`src/rtl/cache_arbiter.sv`:
```
// Registered L1I/L1D -> L2 arbiter; one-cycle grant, transaction locked until ab_pmem_resp, zero-cycle response path.
// Fixed I-over-D priority by default; define ARB_ROUND_ROBIN_EN to alternate grants when both sides contend.
module cache_arbiter #(
  parameter int ADDR_W = 32,
  parameter int LINE_W = 256
) (
  input  logic              clk,
  input  logic              reset,
  input  logic              i_pmem_read,
  input  logic              i_pmem_write,
  input  logic [ADDR_W-1:0] i_pmem_address,
  input  logic [LINE_W-1:0] i_pmem_wdata,
  output logic [LINE_W-1:0] i_pmem_rdata,
  output logic              i_pmem_resp,
  input  logic              d_pmem_read,
  input  logic              d_pmem_write,
  input  logic [ADDR_W-1:0] d_pmem_address,
  input  logic [LINE_W-1:0] d_pmem_wdata,
  output logic [LINE_W-1:0] d_pmem_rdata,
  output logic              d_pmem_resp,
  output logic              ab_pmem_read,
  output logic              ab_pmem_write,
  output logic [ADDR_W-1:0] ab_pmem_address,
  output logic [LINE_W-1:0] ab_pmem_wdata,
  input  logic [LINE_W-1:0] ab_pmem_rdata,
  input  logic              ab_pmem_resp
);

  localparam logic [1:0] IDLE   = 2'b00;
  localparam logic [1:0] I_BUSY = 2'b01;
  localparam logic [1:0] D_BUSY = 2'b10;

`ifdef ARB_ROUND_ROBIN_EN
  localparam logic RR_EN = 1'b1;
`else
  localparam logic RR_EN = 1'b0;
`endif

  logic [1:0]        state;
  logic              last_grant_d;  // 1: last completed transaction belonged to D
  logic [ADDR_W-1:0] addr_q;
  logic [LINE_W-1:0] wdata_q;
  logic              read_q;
  logic              write_q;

  logic i_pend;
  logic d_pend;
  logic grant_d;
  logic busy;
  logic i_sel;
  logic d_sel;

  assign i_pend = i_pmem_read | i_pmem_write;
  assign d_pend = d_pmem_read | d_pmem_write;

  // D wins when alone, or under round-robin when I held the previous grant.
  assign grant_d = d_pend & (~i_pend | (RR_EN & ~last_grant_d));

  always_ff @(posedge clk) begin
    if (reset) begin
      state        <= IDLE;
      last_grant_d <= 1'b1;
      addr_q       <= '0;
      wdata_q      <= '0;
      read_q       <= 1'b0;
      write_q      <= 1'b0;
    end else begin
      case (state)
        IDLE: begin
          if (grant_d) begin
            addr_q  <= d_pmem_address;
            wdata_q <= d_pmem_wdata;
            read_q  <= d_pmem_read;
            write_q <= d_pmem_write & ~d_pmem_read;
            state   <= D_BUSY;
          end else if (i_pend) begin
            addr_q  <= i_pmem_address;
            wdata_q <= i_pmem_wdata;
            read_q  <= i_pmem_read;
            write_q <= i_pmem_write & ~i_pmem_read;
            state   <= I_BUSY;
          end
        end
        I_BUSY, D_BUSY: begin
          if (ab_pmem_resp) begin
            state        <= IDLE;
            last_grant_d <= (state == D_BUSY);
          end
        end
        default: state <= IDLE;
      endcase
    end
  end

  assign i_sel = (state == I_BUSY);
  assign d_sel = (state == D_BUSY);
  assign busy  = i_sel | d_sel;

  assign ab_pmem_read    = busy & read_q;
  assign ab_pmem_write   = busy & write_q;
  assign ab_pmem_address = busy ? addr_q : '0;
  assign ab_pmem_wdata   = busy ? wdata_q : '0;

  assign i_pmem_rdata = i_sel ? ab_pmem_rdata : '0;
  assign i_pmem_resp  = i_sel & ab_pmem_resp;
  assign d_pmem_rdata = d_sel ? ab_pmem_rdata : '0;
  assign d_pmem_resp  = d_sel & ab_pmem_resp;

endmodule

```
`config.mk`:
```
export PLATFORM = ihp-sg13g2
export DESIGN_NAME = cache_arbiter
export DESIGN_NICKNAME = d
export VERILOG_FILES = /design/src/rtl/cache_arbiter.sv
export SDC_FILE = /design/constraint.sdc
export NUM_CORES = 1
export LEC_CHECK = 0
export ABC_AREA = 1
export BUFFER_PORTS_ARGS = -buffer_cell sg13g2_buf_2
export CORE_AREA = 25 25 533 536
export DETAILED_ROUTE_END_ITERATION = 10
export DIE_AREA = 0 0 558 561
export MAX_ROUTING_LAYER = Metal4
export RECOVER_POWER = 100
export REMOVE_ABC_BUFFERS = 1
export SLEW_MARGIN = 20
export SYNTH_ARGS = -nofsm -noshare
export SYNTH_HDL_FRONTEND = slang
export SYNTH_SLANG_ARGS = --single-unit
```
`constraint.sdc`:
```
create_clock -name clk -period 1.3 [get_ports clk]
set_clock_uncertainty 0.05 [all_clocks]
set_input_delay 0.065 -clock clk [delete_from_list [all_inputs] [get_ports clk]]
set_output_delay 0.065 -clock clk [all_outputs]
set_load 0.005 [all_outputs]
```
`ihp-sg13g2_excerpts/config.mk`:
```
# Excerpt of ihp-sg13g2/config.mk
# A value set with ?= is a default, which the design's own settings replace.
export DONT_USE_CELLS += \
sg13g2_lgcp_1 \
sg13g2_sighold \
sg13g2_slgcp_1 \
sg13g2_dfrbp_2
export MIN_ROUTING_LAYER    ?= Metal2
export MAX_ROUTING_LAYER    ?= Metal5
```
`ihp-sg13g2_excerpts/tech.lef`:
```
# Excerpt of ihp-sg13g2/lef/sg13g2_tech.lef
LAYER Metal1
  TYPE ROUTING ;
  DIRECTION HORIZONTAL ;
  PITCH 0.42 ;
  WIDTH 0.16 ;
END Metal1
LAYER Metal2
  TYPE ROUTING ;
  DIRECTION VERTICAL ;
  PITCH 0.48 ;
  WIDTH 0.20 ;
END Metal2
LAYER Metal3
  TYPE ROUTING ;
  DIRECTION HORIZONTAL ;
  PITCH 0.42 ;
  WIDTH 0.20 ;
END Metal3
LAYER Metal4
  TYPE ROUTING ;
  DIRECTION VERTICAL ;
  PITCH 0.48 ;
  WIDTH 0.20 ;
END Metal4
LAYER Metal5
  TYPE ROUTING ;
  DIRECTION HORIZONTAL ;
  PITCH 0.42 ;
  WIDTH 0.20 ;
END Metal5
# Excerpt of ihp-sg13g2/lef/sg13g2_stdcell.lef
SITE CoreSite
  CLASS CORE ;
  SIZE 0.48 BY 3.78 ;
END CoreSite
```
`ihp-sg13g2_excerpts/setRC.tcl`:
```
# Excerpt of ihp-sg13g2/setRC.tcl
# kohm/um and pF/um, for estimates until the routed wires are extracted.
set_layer_rc -layer Metal2 -resistance 2.53519E-03 -capacitance 1.69121E-04
set_layer_rc -layer Metal3 -resistance 1.54329E-03 -capacitance 1.82832E-04
set_layer_rc -layer Metal4 -resistance 6.31424E-04 -capacitance 1.66454E-04
set_layer_rc -layer Metal5 -resistance 6.84051E-04 -capacitance 8.57431E-05
set_wire_rc -signal -resistance 2.07259E-03 -capacitance 1.73072E-04
set_wire_rc -clock -resistance 2.48603E-03 -capacitance 1.44812E-04
```
`ihp-sg13g2_excerpts/cells.lib`:
```
/* Parts of the Liberty data used for synthesis and timing (excerpt, values as in the source). It
   holds, for a selection of cell families, the type with the most total area after synthesis (run
   1). It also covers part of the worst setup path after synthesis (run 1). Delay tables are given
   for some arcs of that path, cut to the rows and columns near its slews and loads. Where several
   tables fit an arc's edges, the slowest sets its delay; tables that set no delay on this path are
   left out. Other cells, attributes and tables are omitted. */
/* ihp-sg13g2/lib/sg13g2_stdcell_typ_1p20V_25C.lib */
library (sg13g2_stdcell_typ_1p20V_25C) {
  delay_model : table_lookup;
  capacitive_load_unit (1,pf);
  leakage_power_unit : "1pW";
  time_unit : "1ns";
  voltage_unit : "1V";
  nom_temperature : 25;
  nom_voltage : 1.2;
  operating_conditions (sg13g2_stdcell_typ_1p20V_25C) {
    process : 1;
    temperature : 25;
    voltage : 1.2;
  }
  lu_table_template (TIMING_DELAY_7x7ds1) {
    variable_1 : input_net_transition;
    variable_2 : total_output_net_capacitance;
  }
  cell (sg13g2_a21oi_2) {
    area : 14.5152;
    pin (Y) {
      direction : "output";
      function : "!((A1*A2)+B1)";
      max_capacitance : 0.6;
      timing () {
        related_pin : "B1";
        timing_sense : negative_unate;
        timing_type : combinational;
        when : "(A1 * !A2)";
        cell_rise (TIMING_DELAY_7x7ds1) {
          index_1 ("0.0186, 0.0966");
          index_2 ("0.001, 0.0468, 0.078");
          values ( \
            "0.0401992, 0.177198, 0.267732", \
            "0.0660543, 0.212434, 0.303201" \
          );
        }
      }
    }
    pin (A1) {
      direction : "input";
      capacitance : 0.00581304;
    }
    pin (A2) {
      direction : "input";
      capacitance : 0.00608028;
    }
    pin (B1) {
      direction : "input";
      capacitance : 0.00564011;
    }
  }
  cell (sg13g2_buf_16) {
    area : 45.36;
    pin (X) {
      direction : "output";
      function : "A";
      max_capacitance : 4.8;
      timing () {
        related_pin : "A";
        timing_sense : positive_unate;
        timing_type : combinational;
        cell_rise (TIMING_DELAY_7x7ds1) {
          index_1 ("0.0186, 0.0966, 0.174");
          index_2 ("0.001, 0.3744, 0.624");
          values ( \
            "0.0559696, 0.129942, 0.174003", \
            "0.09361, 0.168776, 0.212744", \
            "0.118026, 0.195208, 0.238981" \
          );
        }
      }
    }
    pin (A) {
      direction : "input";
      capacitance : 0.0170499;
    }
  }
  cell (sg13g2_buf_8) {
    area : 23.5872;
    cell_leakage_power : 692.69;
    pin (X) {
      direction : "output";
      function : "A";
      max_capacitance : 2.4;
    }
    pin (A) {
      direction : "input";
      capacitance : 0.00856578;
    }
  }
  cell (sg13g2_dfrbpq_1) {
    area : 48.9888;
    cell_leakage_power : 510.516;
    pin (Q) {
      direction : "output";
      function : "IQ";
      max_capacitance : 0.3;
      timing () {
        related_pin : "CLK";
        timing_sense : non_unate;
        timing_type : rising_edge;
        cell_fall (TIMING_DELAY_7x7ds1) {
          index_1 ("0.0186, 0.0966");
          index_2 ("0.001, 0.0234, 0.039");
          values ( \
            "0.154285, 0.209118, 0.243731", \
            "0.191894, 0.246853, 0.281603" \
          );
        }
      }
    }
    pin (CLK) {
      direction : "input";
      capacitance : 0.00276968;
    }
    pin (D) {
      direction : "input";
      capacitance : 0.00141962;
    }
    pin (RESET_B) {
      direction : "input";
      capacitance : 0.00508666;
    }
    ff (IQ,IQN) {
      clear : "RESET_B'";
      clocked_on : "CLK";
      next_state : "D";
    }
  }
  cell (sg13g2_inv_1) {
    area : 5.4432;
    cell_leakage_power : 63.0032;
    pin (Y) {
      direction : "output";
      function : "!(A)";
      max_capacitance : 0.3;
    }
    pin (A) {
      direction : "input";
      capacitance : 0.00286745;
    }
  }
  cell (sg13g2_nand2_1) {
    area : 7.2576;
    cell_leakage_power : 81.2456;
    pin (Y) {
      direction : "output";
      function : "!(A*B)";
      max_capacitance : 0.3;
    }
    pin (A) {
      direction : "input";
      capacitance : 0.00288593;
    }
    pin (B) {
      direction : "input";
      capacitance : 0.00297812;
    }
  }
  cell (sg13g2_nand2_2) {
    area : 10.8864;
    pin (Y) {
      direction : "output";
      function : "!(A*B)";
      max_capacitance : 0.6;
      timing () {
        related_pin : "B";
        timing_sense : negative_unate;
        timing_type : combinational;
        cell_fall (TIMING_DELAY_7x7ds1) {
          index_1 ("0.0186, 0.0966");
          index_2 ("0.001, 0.0468");
          values ( \
            "0.0335398, 0.133185", \
            "0.0573555, 0.170153" \
          );
        }
      }
    }
    pin (A) {
      direction : "input";
      capacitance : 0.00559162;
    }
    pin (B) {
      direction : "input";
      capacitance : 0.00571313;
    }
  }
  cell (sg13g2_nor2_1) {
    area : 7.2576;
    cell_leakage_power : 82.9235;
    pin (Y) {
      direction : "output";
      function : "!(A+B)";
      max_capacitance : 0.3;
    }
    pin (A) {
      direction : "input";
      capacitance : 0.00304068;
    }
    pin (B) {
      direction : "input";
      capacitance : 0.00291906;
    }
  }
  cell (sg13g2_nor2_2) {
    area : 10.8864;
    pin (Y) {
      direction : "output";
      function : "!(A+B)";
      max_capacitance : 0.3;
      timing () {
        related_pin : "A";
        timing_sense : negative_unate;
        timing_type : combinational;
        cell_rise (TIMING_DELAY_7x7ds1) {
          index_1 ("0.0186, 0.0966, 0.174");
          index_2 ("0.001, 0.0234");
          values ( \
            "0.0393946, 0.106203", \
            "0.0627281, 0.136898", \
            "0.0745904, 0.16073" \
          );
        }
      }
    }
    pin (A) {
      direction : "input";
      capacitance : 0.00580332;
    }
    pin (B) {
      direction : "input";
      capacitance : 0.00560432;
    }
  }
}
```
-- Yosys cells after proc, flatten, opt, wreduce, memory -nomap -nowiden
Cells that the tools add are included.
- bits in registers: 292
- reductions and logical operators: 5
- bitwise logic cells: 13
- muxes and demuxes: 16
- equality and inequality tests: 4
- operator list (kind ; number):
    two-way mux 256 bit ; 5
    two-way mux 32 bit ; 3
    AND 1 bit ; 7
    two-way mux 2 bit ; 3
    two-way mux 1 bit ; 4
    one-hot mux 2 bit (2 select lines) ; 1
    AND reduction 2 bit ; 2
    != test 3 bit, second input constant ; 1
    inverter 1 bit ; 3
    OR 1 bit ; 3
    == test 2 x 1 -> 1 bit, second input constant ; 1
    == test 2 bit, second input constant ; 1
    logical NOT 2 bit ; 1
    != test 2 bit, second input constant ; 1
    nonzero test 2 bit ; 1
    OR reduction 2 bit ; 1

-- Depth between registers and ports, before layout
Gate-level depths: netlist (run 1).
- depth after elaboration: 5
- mapped depth: 10

-- Worst setup path after synthesis (run 1)
OpenSTA, ideal clock, no wires.
- path type: register -> register
- start: reg state[1]
- end: reg wdata_q[165]
- data required time: 1.132 ns
- period minus slack after synthesis: 1.010 ns
- stages on the path, launching flop included: 10
- setup time: 0.118 ns
- path slack: 0.290 ns
- arrival time: 0.843 ns
- path buffers: 3
- cell sequence: dfrbpq_1 > nor2_2 > inv_2 > a21oi_2 > buf_8 > buf_16 > buf_16 > nand2_2 > nor2b_2 > nor2_1
- word-level cells in the longest chain between the ends: 2
- ends and longest elaborated chain (item ; RTL line ; text):
    start, declared ; 39 ; logic [1:0] state;
    start signal, assigned ; 61 ; state <= IDLE;
    start signal, assigned ; 75 ; state <= D_BUSY;
    start signal, assigned ; 81 ; state <= I_BUSY;
    logical NOT 2 bit ; 68 ; case (state)
    AND reduction 2 bit (no source line) ; -- ;
    end signal, assigned ; 72 ; wdata_q <= d_pmem_wdata;
    end signal, assigned ; 78 ; wdata_q <= i_pmem_wdata;
    end, declared ; 42 ; logic [LINE_W-1:0] wdata_q;
No other way between the ends.
A chain may end at the register's enable or synchronous reset.

-- Final worst setup path (run 1)
- start: reg state[0]
- end: reg state[1]
- word-level cells in the longest chain between the ends: 4
- elaborated cells between the ends (all ways): 8
- those cells by class: eq/ne (4); mux (1); reduce/logical (3)
- ends and longest elaborated chain (item):
    == test 2 x 1 -> 1 bit or == test 2 bit (tied branches)
    OR reduction 2 bit
    != test 2 bit (no source line)
    AND reduction 2 bit (no source line)
Several ways; a longest one is shown, not always the timed one.

-- Use of the excerpt's cells after synthesis (run 1)
- instances and area (library cell ; number ; area of all instances (sq um)):
    dfrbpq_1 ; 292 ; 14304.7
    nor2_1 ; 1093 ; 7932.6
    nand2_1 ; 1060 ; 7693.1
    inv_1 ; 550 ; 2993.8
    buf_8 ; 79 ; 1863.4
    nand2_2 ; 100 ; 1088.6
    buf_16 ; 13 ; 589.7
    nor2_2 ; 5 ; 54.4
    a21oi_2 ; 1 ; 14.5
    types not in the excerpt (11) ; 776 ; 7566.0
    all cells ; 3969 ; 44100.8

-- Slew, load and delay along the worst setup path after synthesis (run 1)
OpenSTA, ideal clock, no wires.
- path type: register -> register
- clock arrival at the launching flip-flop: 0.0000 ns
- arc by arc (library cell ; pins ; edges ; input slew (ns) ; load (pF) ; arc delay (ns)):
    dfrbpq_1 ; CLK->Q ; rise->fall ; 0.0000 ; 0.0145 ; 0.1784
    nor2_2 ; A->Y ; fall->rise ; 0.0532 ; 0.0153 ; 0.0944
    inv_2 ; A->Y ; rise->fall ; 0.0845 ; 0.0055 ; 0.0393
    a21oi_2 ; B1->Y ; fall->rise ; 0.0261 ; 0.0174 ; 0.0921
    buf_8 ; A->X ; rise->rise ; 0.0980 ; 0.0860 ; 0.1279
    buf_16 ; A->X ; rise->rise ; 0.0579 ; 0.1734 ; 0.1094
    buf_16 ; A->X ; rise->rise ; 0.0576 ; 0.0595 ; 0.0865
    nand2_2 ; B->Y ; rise->fall ; 0.0303 ; 0.0055 ; 0.0471
    nor2b_2 ; A->Y ; fall->rise ; 0.0324 ; 0.0030 ; 0.0404
    nor2_1 ; B->Y ; rise->fall ; 0.0332 ; 0.0014 ; 0.0270
- arrival time: 0.8425 ns
- data required time: 1.1322 ns
- path slack: 0.2896 ns

==> impl_metrics.tcl, run 1 <==
set metrics [dict create \
    outcome "complete, but fails checks" \
    failed_checks "setup timing" \
    post_drt_via_cell_ratio 5.678 \
    timing.final.setup_violations 909 \
    die_height_microns 561 \
    clock.fmax_ghz 0.6207 \
    power.density_cell_area_mw_per_mm2 422.6 \
    cts_max_path_buffers 3 \
    synth_seq_cells 292 \
    grt_usage_pct 18.25 \
    grt-ovfl-total 0 \
    cts-htree-levels 3 \
    crit_required_ps 1430 \
    clock_sink_count 292 \
    netlist_area_sq_mm 0.04410 \
    grt_first_pass_wirelength_microns 419800 \
    yosysWarningCount 1 \
    cts_tree "done" \
    worst_setup_path_start_kind "flop" \
    dr_wl_metal3_microns 134800 \
    cts-buffers-inserted 46 \
    fin_worst_hold_slack_ps 37.91 \
    timing.max_slew.rel_slack_pct 88.49 \
    gp_routability_congestion 0.9557 \
    grt_start_max_net_pins 9 \
    final-max-slew-violation-count 0 \
    core_area_sq_mm 0.2570 \
    syn_to_final_growth_pct 82.00 \
    clk_latency_ps 300 \
    wire_per_inst_microns 48.84 \
    placement_rows 134 \
    chipWidth_microns 558 \
    setup_slack_ps -311.2 \
    final_sum_of_negative_setup_slack_ps -104150 \
    number_of_max_fanout_violations_in_the_final_report 0 \
    critPathBufInv 15 \
    peakVddDrop_mv 70.21 \
    ys_seq_area_share_pct 32.44 \
    drt_first_pass_iters 5 \
    static-leakage-power_nw 11720 \
    cp_cell_sequence "buf_2 > nor2_2 > buf_1 > buf_1 > buf_1 > buf_1 > buf_1 > buf_1 > buf_1 > buf_2 > buf_2 > buf_1 > buf_1 > buf_1 > buf_1 > buf_1 > nand2_2 > a21oi_2" \
    vias 39350 \
    grt_setup_unrepaired "true" \
    antenna_violating_nets_post_route 0 \
    final_nets 7746 \
    endpoint_kind "flop" \
    path_max_fanout 3 \
    drtIter0Drc 5073 \
    worst-slew-pin-transition_ps 288.5 \
    drc 0 \
    timing.max_cap.violations 0 \
    routed-wl-metal4_microns 34950 \
    critical-path-max-stage-delay_ps 190 \
    cpLargestDelayFamily "buffers and inverters" \
    starting_density_pct 17.16 \
    place.detailed.hpwl_microns 288800 \
    netlist.area_leader.share_pct 32.44 \
    yosys.area.top_type "dfrbpq_1" \
    crit_path_frequent_cell "buf_1" \
    design.die.area_sq_mm 0.3130 \
    io_pins 1643 \
    route.layer.metal2.wl_microns 168700 \
    final_min_period_over_clock_period_pct 123.9 \
    antenna_found_initial 28 \
    hold_viol_final 0 \
    clk_transition_reported_paths_ps 30 \
    syn-instance-count 3969 \
    clockRootBuffer "buf_16" \
    worst_hold_path_type "input pin to flop" \
    ys_top_cells_by_area "dfrbpq_1, nor2_1, nand2_1" \
    synth.lib_cells_used.distinct 20 \
    worstPathArrival_ps 1740 \
    syn_area_per_cell_sq_um 11.11 \
    finalWorstPathRequiredPeriod_ps 1611 \
    totalWireLength_microns 338500 \
    crit_slowest_cell "dfrbpq_2" \
    first_global_vias 36450 \
    well_tap_count 0 \
    crit_type "flop to flop" \
    io_buffer_count 1642 \
    proportion_of_layout_cells_with_a_drive_suffix_above_1_pct 37.29 \
]
-- tightest hold or removal path, stage by stage --
cell	delay [ps]
buf_2	60
nand2_1	40
nand2_1	60
nor2b_1	70
nor2_1	40
-- cell type report --
class	instances	area [sq um]
fillers	17330	176700
repair buffers	2879	35060
multi-input cells	2844	23390
flip-flops and latches	292	14310
inverters	552	3023
clock buffers	50	2246
tie cells	292	2119
diodes	20	108.9
clock inverters	1	5.443
-- logic make-up after synthesis --
family | Yosys count | synth area share [%]
other | 1 | 0.01646
buffers and inverters | 832 | 16.64
AOI/OAI and AO/OA | 5 | 0.1152
and+or+nand+nor | 2839 | 50.79
DFF | 292 | 32.44
-- metrics by stage --
stage / area, sq um / setup WS [ps] / power (mW) / std cells / util [%]
floorplan: 41880 / -6540 / 18.83 / 3980 / -
global placement: 64010 / -299.2 / 22.45 / 6266 / 24.91
detailed placement: 64060 / -300.8 / 22.54 / 6272 / 24.93
CTS: 77340 / -278.6 / 32.87 / 6898 / 30.10
global route: 80250 / -472.5 / 35.12 / 6927 / 31.23
finish: 80270 / -311.2 / 33.92 / 6930 / 31.23
-- synthesized netlist by cell type (all sizes together) --
cell type	n
nand3	289
buf	280
o21ai	1
a21oi	4
nand2	1160
nor2b	291
inv	552
dfrbpq	292
tiehi	1
nand2b	1
nor2	1098
-- what timing repair did --
item | in CTS | in global routing
endpoints found under the hold margin | 285 | 5
pin swaps | 11 | 26
setup buffers | 43 | 22
endpoints found under the setup margin | 847 | 1093
resized for setup | 318 | 341
hold buffers | 533 | 5
-- cell usage in the layout, fill, tap and decap left out, types with 117 or more instances in the layout --
master / instances
buf_16: 117
nor2_1: 835
dfrbpq_1: 290
buf_1: 285
nand3_1: 289
nor2_2: 263
nand2_1: 1059
dlygate4sd3_1: 538
nor2b_1: 192
buf_8: 190
tiehi: 292
inv_1: 549
buf_2: 1736
-- state kept, by name, indices dropped and copies added (netlist names) --
| register | flops |
|---|---|
| read_q | 1 |
| write_q | 1 |
| wdata_q | 256 |
| state | 2 |
| addr_q | 32 |
-- power by group --
part	internal (mW)	switching, mW
Sequential	13.4	0.160
Clock	5.54	3.14
Combinational	5.46	6.17
Total	24.4	9.47
-- layer usage --
metal,track usage (%),part of all wire [%],vias up
Metal5,-,0,-
Metal4,2.119,10,0
Metal2,33.53,50,18850
Metal1,-,-,17400
Metal3,18.93,40,3100
-- worst paths after layout --
check,start,to,cells past startpoint,slack [ps]
setup / recovery,state[0]$_SDFFE_PP0P_,state[1]$_SDFFE_PP0P_,18,-310
setup reg to reg,state[0]$_SDFFE_PP0P_,state[1]$_SDFFE_PP0P_,18,-310
hold reg to reg,write_q$_SDFFE_PP0P_,write_q$_SDFFE_PP0P_,2,260
hold / removal,i_pmem_wdata[95],wdata_q[95]$_SDFFE_PP0P_,5,40
(Power assumes the default switching activity.)
==> inputs of run 2 (changes only) <==
--- a/config.mk
+++ b/config.mk
@@ -13,6 +13,7 @@
 export MAX_ROUTING_LAYER = Metal4
 export RECOVER_POWER = 100
 export REMOVE_ABC_BUFFERS = 1
+export SETUP_SLACK_MARGIN = 0.2
 export SLEW_MARGIN = 20
 export SYNTH_ARGS = -nofsm -noshare
 export SYNTH_HDL_FRONTEND = slang
==> constraint.sdc (replaced) <==
create_clock -name clk -period 1.93 [get_ports clk]
set_clock_uncertainty 0.05 [all_clocks]
set_input_delay 0.0965 -clock clk [delete_from_list [all_inputs] [get_ports clk]]
set_output_delay 0.0965 -clock clk [all_outputs]
set_load 0.005 [all_outputs]
==> run 2 against run 1 <==
  * The run now ends clean
  * Worst hold slack worse by 5.6 ps
  * Register-to-register slack better by 590 ps
  * Clock power is 32% lower
  * Non-clock buffer count is 331 lower
  * Combinational power is 46% lower
  * Largest power group unchanged
  * Highest routed layer unchanged
  * Core utilization is 3.9 points lower
==> impl_metrics.tcl, run 2 (synthesized netlist as in run 1, its figures left out) <==
set metrics [dict create \
    fin_worst_hold_slack_ps 32.33 \
    syn_to_final_growth_pct 59.22 \
    grt_start_max_net_pins 14 \
    worst_hold_path_type "input pin to flop" \
    core_area_sq_mm 0.2570 \
    mostFrequentLayoutCell "buf_2" \
    number_of_max_fanout_violations_in_the_final_report 0 \
    sequential_cell_area_sq_mm 0.01431 \
    largestRegisters "wdata_q (256), addr_q (32), state (2)" \
    power.switching_fraction_pct 28.14 \
    comb_power_share_pct 29.4 \
    global_route_track_usage_on_metal4_pct 1.790 \
    n_fill_cell 18110 \
    switchingPower_mw 5.994 \
    cellInternalPower_mw 15.29 \
    outcome "complete, no violations" \
    post_drt_via_cell_ratio 5.591 \
    static-leakage-power_nw 12060 \
    antenna_violating_nets_post_route 0 \
    clock_power_share_pct 27.6 \
    grt_usage_pct 17.62 \
    wire_per_inst_microns 49.23 \
    clk_latency_ps 300 \
    cts-htree-levels 3 \
    path_max_fanout 8 \
    io_buffer_count 1642 \
    largest_register_ff_count 256 \
    antenna_found_initial 28 \
    drc 0 \
    grt_most_used_layer "Metal2" \
    clk_transition_reported_paths_ps 30 \
    well_tap_count 0 \
    worst-slew-pin-transition_ps 386.8 \
    global_route.usage.metal3_pct 18.57 \
    crit_required_ps 2060 \
    clock.fmax_ghz 0.5653 \
    hold-path-cell-count 4 \
    use_metal2_pct 32.27 \
    clockRootBuffer "buf_16" \
    endpoint_kind "flop" \
    die_height_microns 561 \
    timing.final.setup_violations 0 \
    final-max-slew-violation-count 0 \
    timing.max_slew.rel_slack_pct 84.58 \
    cts_max_path_buffers 3 \
    grt_setup_unrepaired "true" \
    final_nets 7415 \
    cts_tree "done" \
    grt-ovfl-total 0 \
    final_min_period_over_clock_period_pct 91.65 \
    max_flop_register "wdata_q" \
    first_global_vias 34550 \
    placement_rows 134 \
    clock_sink_count 292 \
    grt_first_pass_wirelength_microns 402200 \
    ff2ff_path_depth 10 \
    gp_routability_congestion 0.9540 \
    multi_input_comb_area_sq_mm 0.02262 \
    dr_wl_metal3_microns 132100 \
    chipWidth_microns 558 \
    worstPathArrival_ps 1900 \
    route.layer.metal2.wl_microns 163900 \
    totalWireLength_microns 324600 \
    design.die.area_sq_mm 0.3130 \
    starting_density_pct 17.16 \
    proportion_of_layout_cells_with_a_drive_suffix_above_1_pct 29.47 \
    seq_power_share_pct 43.0 \
    routed-wl-metal4_microns 28620 \
    vias 36860 \
    power.density_cell_area_mw_per_mm2 303.3 \
    crit_type "input pin to flop" \
    peakVddDrop_mv 7.890 \
    place.detailed.hpwl_microns 287600 \
    mostFrequentLayoutCells "buf_2, nand2_1, nor2_1" \
    drt_first_pass_iters 6 \
    cts-buffers-inserted 46 \
    drtIter0Drc 4317 \
    finalWorstPathRequiredPeriod_ps 1769 \
    timing.max_cap.violations 0 \
    worst_setup_path_start_kind "input pin" \
    finalCoreUtilization_pct 27.32 \
    io_pins 1643 \
    hold_viol_final 0 \
]
run 2: what timing repair did:
action	CTS	global route
endpoints found under the setup margin	334	563
pin swaps	0	7
setup buffers	0	11
resized for setup	70	127
endpoints found under the hold margin	241	8
hold buffers	400	8
run 2: critical path, stage by stage:
cell and delay (ps):
dlygate4sd3_1 420, buf_1 120, nor2_1 100, buf_8 110
buf_1 70, nand2_1 110, buf_16 130, buf_8 100
buf_1 100, buf_1 140, buf_2 150, nand2_1 50
nand2_1 70, nor2b_1 80, nor2_1 40
run 2: stage by stage:
stage	power [mW]	instances	TNS [ps]	cell area, sq um	setup WS [ps]
CTS	21.14	6558	0	69770	108.5
floorplan	12.68	3980	-3256540	41880	-5942
detailed placement	14.69	6107	0	60770	169.8
global route	22.11	6593	0	70210	50.88
global placement	14.63	6105	0	60760	195.7
finish	21.30	6594	0	70220	161.1
run 2: routing by layer:
layer   up-vias  share of wire (%)
Metal1    16720                  -
Metal4        0                8.8
Metal3     2422                 41
Metal2    17730                 50
Metal5        -                  0
run 2: power by group through the flow:
| stage | logic, mW | clock network, mW | registers (mW) |
|---|---|---|---|
| global placement | 5.43 | 0 | 9.21 |
| detailed placement | 5.47 | 0 | 9.22 |
| finish | 6.27 | 5.87 | 9.16 |
| CTS | 6.08 | 5.90 | 9.16 |
| floorplan | 3.50 | 0 | 9.19 |
| global route | 6.77 | 6.15 | 9.19 |
run 2: worst paths after layout:
check	from	endpoint	slack [ps]
max	i_pmem_read	addr_q[10]$_SDFFE_PP0P_	160
min	d_pmem_address[25]	addr_q[25]$_SDFFE_PP0P_	30
max reg2reg	state[1]$_SDFFE_PP0P_	wdata_q[13]$_SDFFE_PP0P_	280
min reg2reg	read_q$_SDFFE_PP0P_	read_q$_SDFFE_PP0P_	260
run 2: cell type report:
type                       instances  share of cell area (%)
sequential                       292                   20.38
multi-input combinational       2844                   32.21
antenna                           15                  0.1163
clock inverter                     1                0.007752
inverter                         552                   4.300
timing repair buffer            2548                   36.77
clock buffer                      50                   3.199
tie                              292                   3.018
==> inputs of run 3 (changes only) <==
--- a/config.mk
+++ b/config.mk
@@ -10,6 +10,7 @@
 export CORE_AREA = 25 25 533 536
 export DETAILED_ROUTE_END_ITERATION = 10
 export DIE_AREA = 0 0 558 561
+export HOLD_SLACK_MARGIN = 0.1
 export MAX_ROUTING_LAYER = Metal4
 export RECOVER_POWER = 100
 export REMOVE_ABC_BUFFERS = 1
==> run 3 against run 2 <==
  * Largest cell class unchanged
  * Sequential share of layout area shrank 0.59 points
  * Combinational power rose by 3%
  * Critical endpoint is now wdata_q[46]$_SDFFE_PP0P_
  * Register-to-register slack better by 30 ps
  * Critical path type unchanged
  * Clock power barely moved
  * Critical path depth shrank 1
==> impl_metrics.tcl, run 3 (synthesized netlist as in run 1, its figures left out) <==
set metrics [dict create \
    outcome "complete, no violations" \
    antenna_found_initial 28 \
    vias 38360 \
    grt_first_pass_wirelength_microns 411200 \
    largestRegisters "wdata_q (256), addr_q (32), state (2)" \
    mostFrequentLayoutCells "buf_2, nand2_1, nor2_1" \
    routed-wl-metal4_microns 32320 \
    max_flop_register "wdata_q" \
    io_pins 1643 \
    timing.final.setup_violations 0 \
    cellInternalPower_mw 15.41 \
    timing.max_slew.rel_slack_pct 84.78 \
    well_tap_count 0 \
    drtIter0Drc 4709 \
    mostFrequentLayoutCell "buf_2" \
    grt-ovfl-total 0 \
    peakVddDrop_mv 11.97 \
    die_height_microns 561 \
    placement_rows 134 \
    design.die.area_sq_mm 0.3130 \
    final_min_period_over_clock_period_pct 92.99 \
    path_max_fanout 8 \
    timing.max_cap.violations 0 \
    seq_power_share_pct 42.6 \
    top_layer_used "Metal4" \
    hold_viol_final 0 \
    drt_first_pass_iters 5 \
    io_buffer_count 1642 \
    finalCoreUtilization_pct 28.13 \
    largest_register_ff_count 256 \
    p_total_mw 21.50 \
    sequential_cell_area_sq_mm 0.01431 \
    finalWorstPathRequiredPeriod_ps 1795 \
    n_fill_cell 18060 \
    first_global_vias 35640 \
    multi_input_comb_area_sq_mm 0.02244 \
    place.detailed.hpwl_microns 287600 \
    power.switching_fraction_pct 28.24 \
    proportion_of_layout_cells_with_a_drive_suffix_above_1_pct 23.60 \
    cts_max_path_buffers 3 \
    switchingPower_mw 6.071 \
    cts-buffers-inserted 46 \
    syn_to_final_growth_pct 63.94 \
    final-max-slew-violation-count 0 \
    crit_type "input pin to flop" \
    cts-htree-levels 3 \
    comb_power_share_pct 30.1 \
    power.density_cell_area_mw_per_mm2 297.3 \
    totalWireLength_microns 331600 \
    clock_power_share_pct 27.3 \
    grt_setup_unrepaired "true" \
    worst_hold_path_type "input pin to flop" \
    route.layer.metal2.wl_microns 165500 \
    worst_setup_path_start_kind "input pin" \
    grt_start_max_net_pins 14 \
    clock.fmax_ghz 0.5572 \
    clk_latency_ps 300 \
    clockRootBuffer "buf_16" \
    clk_transition_reported_paths_ps 30 \
    post_drt_via_cell_ratio 5.670 \
    clock_sink_count 292 \
    worst-slew-pin-transition_ps 381.7 \
    antenna_violating_nets_post_route 0 \
    worstPathArrival_ps 1910 \
    drc 0 \
    grt_usage_pct 17.94 \
    wire_per_inst_microns 49.01 \
    starting_density_pct 17.16 \
    final_nets 7583 \
    cts_tree "done" \
    crit_required_ps 2040 \
    chipWidth_microns 558 \
    number_of_max_fanout_violations_in_the_final_report 0 \
    gp_routability_congestion 0.9540 \
    endpoint_kind "flop" \
    dr_wl_metal3_microns 133700 \
    static-leakage-power_nw 11950 \
    core_area_sq_mm 0.2570 \
]
run 3: path summary, 6_finish.rpt:
| path | depth (start not counted) | from | to | slack, ps |
|---|---|---|---|---|
| hold reg to reg | 2 | read_q$_SDFFE_PP0P_ | read_q$_SDFFE_PP0P_ | 260 |
| setup / recovery | 14 | i_pmem_read | wdata_q[46]$_SDFFE_PP0P_ | 140 |
| hold / removal | 5 | i_pmem_wdata[45] | wdata_q[45]$_SDFFE_PP0P_ | 120 |
| setup reg to reg | 11 | state[1]$_SDFFE_PP0P_ | wdata_q[159]$_SDFFE_PP0P_ | 310 |
run 3: power groups by stage:
stage	Clock [mW]	Combinational, mW	Sequential, mW
2_1_floorplan	0	3.50	9.19
3_3_place_gp	0	5.43	9.21
3_5_place_dp	0	5.47	9.22
4_1_cts	5.90	6.32	9.16
5_1_grt	6.14	6.97	9.19
6_report	5.86	6.47	9.16
run 3: layout make-up:
cell class                 count  share of cell area (%)
antenna                       18                  0.1355
clock inverter                 1                0.007529
clock buffer                  50                   3.107
sequential                   292                   19.79
inverter                     552                   4.176
timing repair buffer        2716                   38.82
multi-input combinational   2844                   31.04
tie                          292                   2.931
run 3: critical path, stage by stage:
cell	delay [ps]
dlygate4sd3_1	420
buf_1	120
nor2_1	100
buf_8	110
buf_1	70
nand2_1	110
buf_16	130
buf_8	90
buf_1	110
buf_1	180
nand2_1	70
nand2_1	90
nor2b_1	140
nor2_1	70
run 3: through the flow:
step	hold WS, ps	worst slack, ps	cell area [sq um]	std cells	TNS, ps
2_1_floorplan	99.22	-5942	41880	3980	-3256540
3_3_place_gp	244.8	195.7	60760	6105	0
4_1_cts	100.1	108.5	72530	6727	0
3_5_place_dp	256.3	169.8	60770	6107	0
5_1_grt	113.6	44.78	72270	6760	0
6_report	119.3	135.2	72300	6765	0
run 3: layer usage:
layer | vias to the layer above | global-route usage (%)
Metal1 | 17060 | -
Metal2 | 18440 | 33.07
Metal3 | 2858 | 18.78
Metal4 | 0 | 1.765
Metal5 | - | -
run 3: what timing repair did:
item                                    in CTS  in global routing
hold buffers                               569                  0
gates resized for setup                     70                145
endpoints found under the hold margin      292                  0
setup buffers                                0                 18
pin swaps                                    0                  8
endpoints found under the setup margin     334                566
cloned                                       0                  0
